===== src/rtl/decode_issue.sv =====
// decode_issue: single-stage decoder with a registered issue bundle and a pending-write scoreboard.
module decode_issue #(
  parameter int NREGS = 32,
  parameter int IMM_W = 16
) (
  input  logic                     clk,
  input  logic                     rst,
  input  logic                     in_valid,
  output logic                     in_ready,
  input  logic [31:0]              instr,
  input  logic                     flush,
  output logic                     out_valid,
  input  logic                     out_ready,
  output logic                     op,
  output logic [$clog2(NREGS)-1:0] addr_a,
  output logic [$clog2(NREGS)-1:0] addr_b,
  output logic [$clog2(NREGS)-1:0] addr_d,
  output logic [31:0]              immed,
  output logic                     y_sel,
  output logic                     write,
  input  logic                     wb_valid,
  input  logic [$clog2(NREGS)-1:0] wb_addr,
  output logic                     illegal
);
  localparam int AW = $clog2(NREGS);
  localparam logic [NREGS-1:0] ONE = NREGS'(1);
  logic [5:0]       w_opc;
  logic [AW-1:0]    w_rd, w_ra, w_rb;
  logic [31:0]      w_imm;
  logic             w_alu, w_legal, w_op, w_ysel, w_hazard, w_acc;
  logic [NREGS-1:0] w_clr, w_set, w_eff;
  logic [NREGS-1:0] r_pend;
  logic             r_valid, r_ill, r_op, r_ysel, r_write;
  logic [AW-1:0]    r_a, r_b, r_d;
  logic [31:0]      r_imm;
  assign w_opc   = instr[31:26];
  assign w_rd    = instr[21 +: AW];
  assign w_ra    = instr[16 +: AW];
  assign w_rb    = instr[11 +: AW];
  assign w_imm   = {{(32-IMM_W){instr[IMM_W-1]}}, instr[IMM_W-1:0]};
  assign w_alu   = w_opc <= 6'd3;
  assign w_legal = w_alu || (&w_opc);
  assign w_op    = w_alu && w_opc[0];
  assign w_ysel  = w_alu && !w_opc[1];
  // Every ALU opcode writes rd, so the rd check applies to all of them.
  assign w_clr    = wb_valid ? ONE << wb_addr : '0;
  assign w_eff    = (r_pend & ~w_clr) | ((r_valid && r_write) ? ONE << r_d : '0);
  assign w_hazard = w_alu && (w_eff[w_ra] || (w_ysel && w_eff[w_rb]) || w_eff[w_rd]);
  assign in_ready = !rst && !flush && (!r_valid || out_ready) && !w_hazard;
  assign w_acc    = in_valid && in_ready;
  assign w_set    = (r_valid && out_ready && r_write && !flush) ? ONE << r_d : '0;
  always_ff @(posedge clk or posedge rst) begin
    if (rst) begin
      r_pend  <= '0;
      r_valid <= 1'b0;
      r_ill   <= 1'b0;
      r_op    <= 1'b0;
      r_ysel  <= 1'b0;
      r_write <= 1'b0;
      r_a     <= '0;
      r_b     <= '0;
      r_d     <= '0;
      r_imm   <= '0;
    end else begin
      r_pend  <= (r_pend & ~w_clr) | w_set;
      r_ill   <= w_acc && !w_legal;
      r_valid <= flush ? 1'b0 : w_acc ? w_legal : out_ready ? 1'b0 : r_valid;
      if (w_acc && w_legal) begin
        r_op    <= w_op;
        r_ysel  <= w_ysel;
        r_write <= w_alu;
        r_a     <= w_ra;
        r_b     <= w_rb;
        r_d     <= w_rd;
        r_imm   <= w_imm;
      end
    end
  end
  assign out_valid = r_valid;
  assign illegal   = r_ill;
  assign op        = r_op;
  assign y_sel     = r_ysel;
  assign write     = r_write;
  assign addr_a    = r_a;
  assign addr_b    = r_b;
  assign addr_d    = r_d;
  assign immed     = r_imm;
endmodule


===== config.mk =====
export PLATFORM = ihp-sg13g2
export DESIGN_NAME = decode_issue
export DESIGN_NICKNAME = d
export VERILOG_FILES = /design/src/rtl/decode_issue.sv
export SDC_FILE = /design/constraint.sdc
export NUM_CORES = 1
export LEC_CHECK = 0
export BUFFER_PORTS_ARGS = -buffer_cell sg13g2_buf_2
export CAP_MARGIN = 20
export CORE_UTILIZATION = 35
export CTS_CLUSTER_DIAMETER = 120
export DETAILED_ROUTE_END_ITERATION = 10
export GPL_TIMING_DRIVEN = 0
export HOLD_SLACK_MARGIN = 0.05
export PLACE_DENSITY = 0.56
export SYNTH_ARGS = -nofsm -noshare
export SYNTH_HDL_FRONTEND = slang
export SYNTH_SLANG_ARGS = --single-unit

===== constraint.sdc =====
create_clock -name clk -period 2.1 [get_ports clk]
set_input_delay 0.21 -clock clk [delete_from_list [all_inputs] [get_ports clk]]
set_output_delay 0.21 -clock clk [all_outputs]
set_load 0.1 [all_outputs]

==> flow_summary.yaml, run 1 <==
hold_path:
  hold_path.class: "in -> reg"
global_route:
  grt_pass1_vias: 6126
  grt_max_degree: 17
  use_metal2: 0.2515
  busiest_layer: "Metal2"
  use_metal4: 0.005530
  globalRoutemetal3Util: 0.1733
  globalRouteTotalUtil: 0.1054
  grt_remaining_overflow: 0
  grt_pass1_wl_mm: 45.73
  antenna_found_initial: 0
power_and_ir_drop:
  comb_power_share: 0.124
  switchingPower_mw: 0.7123
  p_seq_frac: 0.434
  internal_power_mw: 2.885
  pwr-share-clk: 0.442
  p_leak_nw: 915.5
  switching_share: 0.1980
  pwr_density_cell_nw_per_um2: 292.9
  ir_drop_v: 0.02458
routing:
  viasPerCell: 7.266
  ant_nets: 0
  wl_metal4_mm: 2.152
  first_pass_iters: 5
  drtIter0Drc: 605
  vias: 6278
  metal3_wirelength_mm: 13.77
  drc_errors: 0
  routed_wl_mm: 30.64
  wl_metal2_mm: 14.57
  wire_per_inst_um: 35.46
synthesis:
  syn_nets: 705
  netlist_area_um2: 9114
  synthCells: 662
  yosysWarningCount: 1
  seq_area_frac_synth: 0.3387
  syn_area_per_cell_um2: 13.77
  synth_cell_types: 31
  synth-seq-cells: 63
run_status:
  violations: "fanout limit, setup timing"
  outcome: "finished with violations"
floorplanning:
  n_tap_cell: 0
  io_pins: 96
  die_w_um: 196.4
  die-area_um2: 38560
  rows: 42
  coreArea_um2: 25530
  start_util: 0.3570
  die_y_um: 196.4
sta:
  grt_setup_unrepaired: "true"
  min_period_ps: 2460
  drv_fanout: 1
  worst_slew_pin_slew_ps: 421.5
  fmax_mhz: 406.6
  skew_ps: 4.398
  setup_viol: 32
  hold_violations: 0
  slew_viol_final: 0
  slew-limit-headroom: 0.8319
  min_period_over_period: 1.171
  fin_ws_ps: -359.6
  final.setup.tns_ps: -6069
  holdWs_ps: 130.6
clocking:
  cts_max_level: 4
  ctsHoldBuffers: 0
  clock_latency_ps: 300
  cts_buffers: 17
  clockBufferDepth: 2
  tritoncts: "built"
  clk_pin_slew_ps: 30
  clkSinkCount: 63
  ctsRootBufferMaster: "buf_8"
finish:
  final_common_cell: "buf_1"
  num-fill-cells: 1543
  drive_above_1_share: 0.2350
  nets: 908
  diodes: 0
  stdcell_count: 864
  final_cell_mix: "buf_1, buf_2, o21ai_1"
  multi_input_area_um2: 5269
  syn_to_final_growth_pct: 34.82
  regArea_um2: 3094
placed_design:
  place_ws_ps: -892.8
  gp_congestion: 0.5218
  placedCellCount: 804
  hpwl_mm: 23.56
  port_buffers: 81
critical_path:
  end_kind: "output pin"
  setup.worst_path.start_class: "flop"
  path_class: "reg -> out"
  cp.required_ps: 1890
  arrival_ps: 2250
  path_max_fanout: 8
run:
  max_cap_violations: 0
what timing repair did:
item / 4_1_cts / 5_1_grt
endpoints found under the setup margin: 32 / 32
setup buffers: 34 / 14
pin swaps: 53 / 19
resized for setup: 110 / 9
power groups by stage:
stage	sequential, mW	clock [mW]	combinational [mW]
floorplan	1.59	0	0.212
finish	1.56	1.59	0.447
detailed placement	1.57	0	0.359
CTS	1.56	1.62	0.430
global placement	1.58	0	0.331
global route	1.56	1.67	0.471
worst paths after layout:
path	startpoint	end	slack [ps]	depth (start not counted)
worst max-delay path	addr_d[0]$_DFFE_PP0P_	in_ready	-360	15
worst min-delay path	instr[7]	immed[7]$_DFFE_PP0P_	130	3
worst max register to register	addr_d[4]$_DFFE_PP0P_	addr_d[2]$_DFFE_PP0P_	-290	16
worst min register to register	r_pend[20]$_DFF_PP0_	r_pend[20]$_DFF_PP0_	280	2
max in group asynchronous	rst	addr_b[0]$_DFFE_PP0P_	1130	5
min in group asynchronous	rst	immed[3]$_DFFE_PP0P_	390	3
state kept, by name (all words and copies together) (netlist names):
| register | cells |
|---|---|
| r_pend | 32 |
| out_valid | 1 |
| op | 1 |
| y_sel | 1 |
| addr_b | 5 |
| addr_d | 5 |
| illegal | 1 |
| immed | 11 |
| addr_a | 5 |
| write | 1 |
layout make-up:
class / instances / share of cell area
timing repair buffer: 189 / 0.1776
multi-input combinational: 493 / 0.4288
clock buffer: 17 / 0.06099
clock inverter: 1 / 0.0004430
buffer: 81 / 0.07103
inverter: 20 / 0.009303
sequential: 63 / 0.2518
routing by layer:
layer / part of all wire / vias to the layer above
Metal1: - / 2917
Metal4: 0.070 / 20
Metal2: 0.48 / 2993
Metal3: 0.45 / 348
Metal5: 0.0046 / -
cell usage after synthesis (all sizes together):
master  count  share of area
a21oi      15          0.015
dfrbpq     63           0.34
nand2b     38          0.038
nand4      66          0.079
o21ai      75          0.075
nor2       27          0.023
buf        86          0.084
nand2      49          0.039
or4         5         0.0080
inv        20          0.012
a221oi     29          0.046
nand3      59          0.059
and3        2         0.0028
mux4       11          0.046
and2        6         0.0060
a22oi      27          0.032
or2         5         0.0050
nor4        6         0.0084
and4        3         0.0048
nor3       18          0.019
nand3b      1         0.0014
or3         5         0.0070
a21o       13          0.018
nor2b      33          0.034
logic make-up after synthesis:
| logic type | share of synthesized area |
|---|---|
| DFF | 0.3387 |
| AOI/OAI and AO/OA | 0.1861 |
| muxes | 0.04599 |
| and+or+nand+nor | 0.3335 |
| buffers and inverters | 0.09577 |
worst max-delay path: stages, from the launching register on:
cell,delay (ps)
dfrbpq_1,200
buf_8,90
nand2b_1,70
buf_2,100
buf_4,130
nor3_1,50
a21o_2,170
mux4_1,210
a221oi_1,170
or3_1,140
and3_2,150
buf_8,80
buf_16,60
a21oi_2,50
nor3_2,130
buf_8,140
through the flow:
step                      power, mW  instance area [um2]    util
after floorplan               1.807                 9206       -
after global placement        1.908                 9941  0.3894
after detailed placement      1.932                10380  0.4068
after CTS                     3.611                12190  0.4775
after global routing          3.704                12290  0.4813
final                         3.598                12290  0.4813
No activity file was read; power rests on OpenSTA's default activity.
==> run 2: changes to the inputs <==
Settings changed: CELL_PAD_IN_SITES_DETAIL_PLACEMENT set to 0, CELL_PAD_IN_SITES_GLOBAL_PLACEMENT set to 1, PLACE_DENSITY 0.56 to 0.69.
==> flow_summary.yaml, run 2 (synthesized netlist as in run 1, its figures left out) <==
floorplanning:
  n_tap_cell: 0
  start_util: 0.3570
  die_y_um: 196.4
  io_pins: 96
  rows: 42
  die-area_um2: 38560
  coreArea_um2: 25530
  die_w_um: 196.4
power_and_ir_drop:
  pwr-share-clk: 0.444
  totalPowerFinal_mw: 3.603
  p_seq_frac: 0.433
  p_leak_nw: 902.7
  switching_share: 0.1991
  ir_drop_v: 0.01580
  switchingPower_mw: 0.7172
  comb_power_share: 0.123
  internal_power_mw: 2.884
  pwr_density_cell_nw_per_um2: 289.1
finish:
  final_common_cell: "buf_1"
  fin_area_um2: 12460
  max_flop_register: "r_pend"
  syn_to_final_growth_pct: 36.73
  nets: 924
  largest_register_ffs: 32
  diodes: 0
  drive_above_1_share: 0.2398
  final_cell_mix: "buf_1, buf_2, o21ai_1"
  fin_util: 0.4881
  stdcell_count: 880
clocking:
  ctsRootBufferMaster: "buf_8"
  clockBufferDepth: 2
  clkSinkCount: 63
  cts_buffers: 17
  clock_latency_ps: 300
  clk_pin_slew_ps: 30
  cts_max_level: 4
  tritoncts: "built"
critical_path:
  r2r_cells: 17
  path_class: "reg -> reg"
  setup.worst_path.start_class: "flop"
  end_kind: "flop"
  arrival_ps: 2570
  rrSetupSlack_ps: -310
  timing.rr.end: "immed[4]$_DFFE_PP0P_"
  cp.required_ps: 2260
  path_max_fanout: 8
  r2r-start: "out_valid$_DFFE_PP0P_"
placed_design:
  hpwl_mm: 23.73
  gp_congestion: 0.5543
  dpl_cell_area_um2: 10380
  port_buffers: 81
  place_ws_ps: -857.3
  placedCellCount: 804
hold_path:
  hold_start: "instr[5]"
  holdPathEnd: "immed[5]$_DFFE_PP0P_"
  hold_path.class: "in -> reg"
  whs_path_depth: 3
routing:
  viasPerCell: 7.152
  drtIter0Drc: 565
  first_pass_iters: 5
  wire_per_inst_um: 34.76
  drc_errors: 0
  ant_nets: 0
  vias: 6294
  routed_wl_mm: 30.59
sta:
  final.setup.tns_ps: -8074
  min_period_ps: 2414
  fmax_mhz: 414.2
  slew_viol_final: 0
  slew-limit-headroom: 0.8219
  fin_ws_ps: -314.4
  setup_viol: 32
  worst_slew_pin_slew_ps: 446.6
  grt_setup_unrepaired: "true"
  drv_fanout: 1
  hold_violations: 0
  holdWs_ps: 133.4
  skew_ps: 7.414
  min_period_over_period: 1.150
run:
  max_cap_violations: 0
run_status:
  outcome: "finished with violations"
  violations: "fanout limit, setup timing"
global_route:
  globalRouteTotalUtil: 0.1052
  grt_pass1_wl_mm: 45.40
  grt_pass1_vias: 6070
  antenna_found_initial: 0
  grt_max_degree: 17
  grt_remaining_overflow: 0
[run 2: changes by cell type in the layout (fill, tap and decap cells not counted), moves of 2 or more]
| cell | change |
|---|---|
| buf_4 | +6 |
| a21oi_1 | +2 |
| buf_1 | +10 |
| a21oi_2 | -2 |
[run 2: layout make-up]
type	count	area, um2
repair buffers	208	2337
multi-input cells	493	5267
inverters	20	114.3
fillers	1548	13070
flip-flops and latches	63	3095
clock inverters	1	5.443
clock buffers	17	749.3
plain buffers	78	892.7
[run 2: worst max-delay path by stage]
stage | cells past startpoint | slack, ps | startpoint | endpoint
2_1_floorplan | 13 | -420 | addr_d[4]$_DFFE_PP0P_ | in_ready
3_3_place_gp | 15 | -310 | wb_valid | in_ready
3_5_place_dp | 17 | -860 | wb_valid | addr_a[1]$_DFFE_PP0P_
4_1_cts | 16 | -310 | addr_d[4]$_DFFE_PP0P_ | in_ready
5_1_grt | 17 | -390 | out_valid$_DFFE_PP0P_ | immed[4]$_DFFE_PP0P_
6_report | 17 | -310 | out_valid$_DFFE_PP0P_ | immed[4]$_DFFE_PP0P_
[run 2: power groups by stage]
stage | Sequential (mW) | Clock, mW | Combinational [mW]
CTS | 1.56 | 1.61 | 0.426
global route | 1.56 | 1.67 | 0.471
floorplan | 1.59 | 0 | 0.212
finish | 1.56 | 1.60 | 0.443
global placement | 1.58 | 0 | 0.334
detailed placement | 1.57 | 0 | 0.361
[run 2: what timing repair did]
action                     in CTS  in global routing
resized for setup             110                 36
hold buffers                    0                  0
pin swaps                      44                 46
setup buffers                  32                 37
setup endpoints to repair      32                 32
hold endpoints to repair        0                  0
[run 2: critical path: stages (launching register included)]
cell and delay (ps):
dfrbpq_2 220, buf_1 90, nand3_1 150, buf_8 140, buf_1 80, nor2_2 140, a22oi_1 130, mux4_1 240
mux4_1 230, nor4_2 200, nor3_2 110, buf_8 100, buf_16 80, buf_4 80, buf_16 70, buf_16 70
nand4_1 40, nand4_1 110
[run 2: routing by layer]
metal | vias up | share of wire | wire length (um) | track usage
Metal1 | 2949 | - | - | -
Metal4 | 10 | 0.075 | 2283 | 0.006797
Metal3 | 348 | 0.45 | 13640 | 0.1717
Metal5 | - | 0.0033 | 101 | 0
Metal2 | 2987 | 0.48 | 14570 | 0.2516
==> run 3: changes to the inputs <==
Settings changed: CORE_ASPECT_RATIO set to 1.5.
Clock period 2.1 ns to 2.7 ns, I/O delays scaled along.
==> flow_summary.yaml, run 3 (synthesized netlist as in run 1, its figures left out) <==
run_status:
  outcome: "finished with violations"
  violations: "fanout limit"
sta:
  slew-limit-headroom: 0.8223
  skew_ps: 5.959
  min_period_over_period: 0.9568
  min_period_ps: 2583
  slew_viol_final: 0
  holdWs_ps: 182.9
  fin_ws_ps: 116.6
  worst_slew_pin_slew_ps: 445.6
  drv_fanout: 1
  setup_viol: 0
  fmax_mhz: 387.1
  hold_violations: 0
placed_design:
  gp_congestion: 0.5460
  port_buffers: 81
  hpwl_mm: 24.85
  dpl_cell_area_um2: 10290
  placedCellCount: 803
  place_ws_ps: -316.8
routing:
  wl_metal4_mm: 3.999
  wire_per_inst_um: 36.37
  first_pass_iters: 5
  drtIter0Drc: 583
  ant_nets: 0
  drc_errors: 0
  viasPerCell: 7.431
  routed_wl_mm: 30.55
  metal3_wirelength_mm: 11.66
  vias: 6242
  wl_metal2_mm: 14.87
finish:
  final_cell_mix: "buf_1, buf_2, o21ai_1"
  nets: 884
  final_common_cell: "buf_1"
  syn_to_final_growth_pct: 24.75
  diodes: 0
  largest_register_ffs: 32
  fin_area_um2: 11370
  stdcell_count: 840
  drive_above_1_share: 0.1988
  max_flop_register: "r_pend"
power_and_ir_drop:
  p_leak_nw: 922.7
  switchingPower_mw: 0.5549
  totalPowerFinal_mw: 2.759
  internal_power_mw: 2.203
  pwr_density_cell_nw_per_um2: 242.7
  p_seq_frac: 0.440
  switching_share: 0.2011
  comb_power_share: 0.108
  pwr-share-clk: 0.452
  ir_drop_v: 0.004882
floorplanning:
  die_y_um: 232.6
  die_w_um: 166.8
  start_util: 0.3608
  io_pins: 96
  rows: 51
  coreArea_um2: 25260
  n_tap_cell: 0
  die-area_um2: 38790
critical_path:
  setup.worst_path.start_class: "flop"
  end_kind: "output pin"
  arrival_ps: 2310
  path_max_fanout: 8
  path_class: "reg -> out"
  cp.required_ps: 2430
clocking:
  clkSinkCount: 63
  ctsRootBufferMaster: "buf_8"
  cts_max_level: 4
  clockBufferDepth: 2
  tritoncts: "built"
  clk_pin_slew_ps: 30
  cts_buffers: 17
  clock_latency_ps: 300
global_route:
  grt_remaining_overflow: 0
  grt_pass1_vias: 5996
  grt_max_degree: 17
  antenna_found_initial: 0
  grt_pass1_wl_mm: 44.81
  globalRouteTotalUtil: 0.1059
hold_path:
  hold_path.class: "in -> reg"
run:
  max_cap_violations: 0
==> run 3: cell count changes in the layout (fill, tap and decap cells not counted), moves of 3 or more <==
cell    change
buf_1      -11
buf_16     -15
buf_8       -6
a21o_1      +3
buf_4      -10
a21o_2      -3
==> run 3: worst max-delay path, stage by stage (launching register included) <==
cell,delay (ps)
dfrbpq_2,200
buf_8,90
nand3b_1,180
buf_2,140
buf_8,90
nor2_2,150
a22oi_1,130
a221oi_1,160
a221oi_1,110
or3_1,210
and3_1,110
buf_8,90
buf_8,80
a21oi_2,70
nor3_2,70
buf_8,130
==> run 3: area by class of cell <==
class	instances	area (um2)
buffer	80	733.0
clock buffer	17	749.3
clock inverter	1	5.443
fill	1606	13890
inverter	20	108.9
multi-input combinational	493	5213
sequential	63	3092
timing repair buffer	166	1468
==> run 3: worst paths after layout <==
path / startpoint / endpoint / slack, ps / depth (start not counted)
worst min register to register: r_pend[28]$_DFF_PP0_ / r_pend[28]$_DFF_PP0_ / 290 / 2
worst min-delay path: instr[26] / op$_DFFE_PP0P_ / 180 / 3
worst max register to register: addr_d[4]$_DFFE_PP0P_ / addr_d[0]$_DFFE_PP0P_ / 150 / 17
min in group asynchronous: rst / immed[3]$_DFFE_PP0P_ / 600 / 4
worst max-delay path: addr_d[4]$_DFFE_PP0P_ / in_ready / 120 / 15
max in group asynchronous: rst / addr_d[4]$_DFFE_PP0P_ / 1730 / 5
==> run 3: timing repair <==
| item | 4_1_cts | 5_1_grt |
|---|---|---|
| hold buffers | 0 | 0 |
| endpoints found under the setup margin | 31 | 29 |
| gates resized for setup | 21 | 27 |
| pin swaps | 5 | 13 |
| setup buffers | 11 | 14 |
==> run 3: metal layers <==
| metal | GRT usage | part of all wire |
|---|---|---|
| Metal2 | 0.2752 | 0.49 |
| Metal3 | 0.1393 | 0.38 |
| Metal4 | 0.02920 | 0.13 |
| Metal5 | 0 | 0.00072 |
==> run 3: power groups by stage <==
stage               Sequential (mW)  Clock (mW)  Combinational (mW)
floorplan                      1.24           0               0.161
global placement               1.23           0               0.258
detailed placement             1.22           0               0.279
CTS                            1.21        1.26               0.286
global route                   1.21        1.30               0.317
finish                         1.21        1.25               0.297
==> run 3: per-stage QoR <==
stage	util	setup TNS (ps)
2_1_floorplan	-	0
3_3_place_gp	0.3901	0
3_5_place_dp	0.4074	-6709
4_1_cts	0.4427	0
5_1_grt	0.4500	-7.417
6_report	0.4500	0
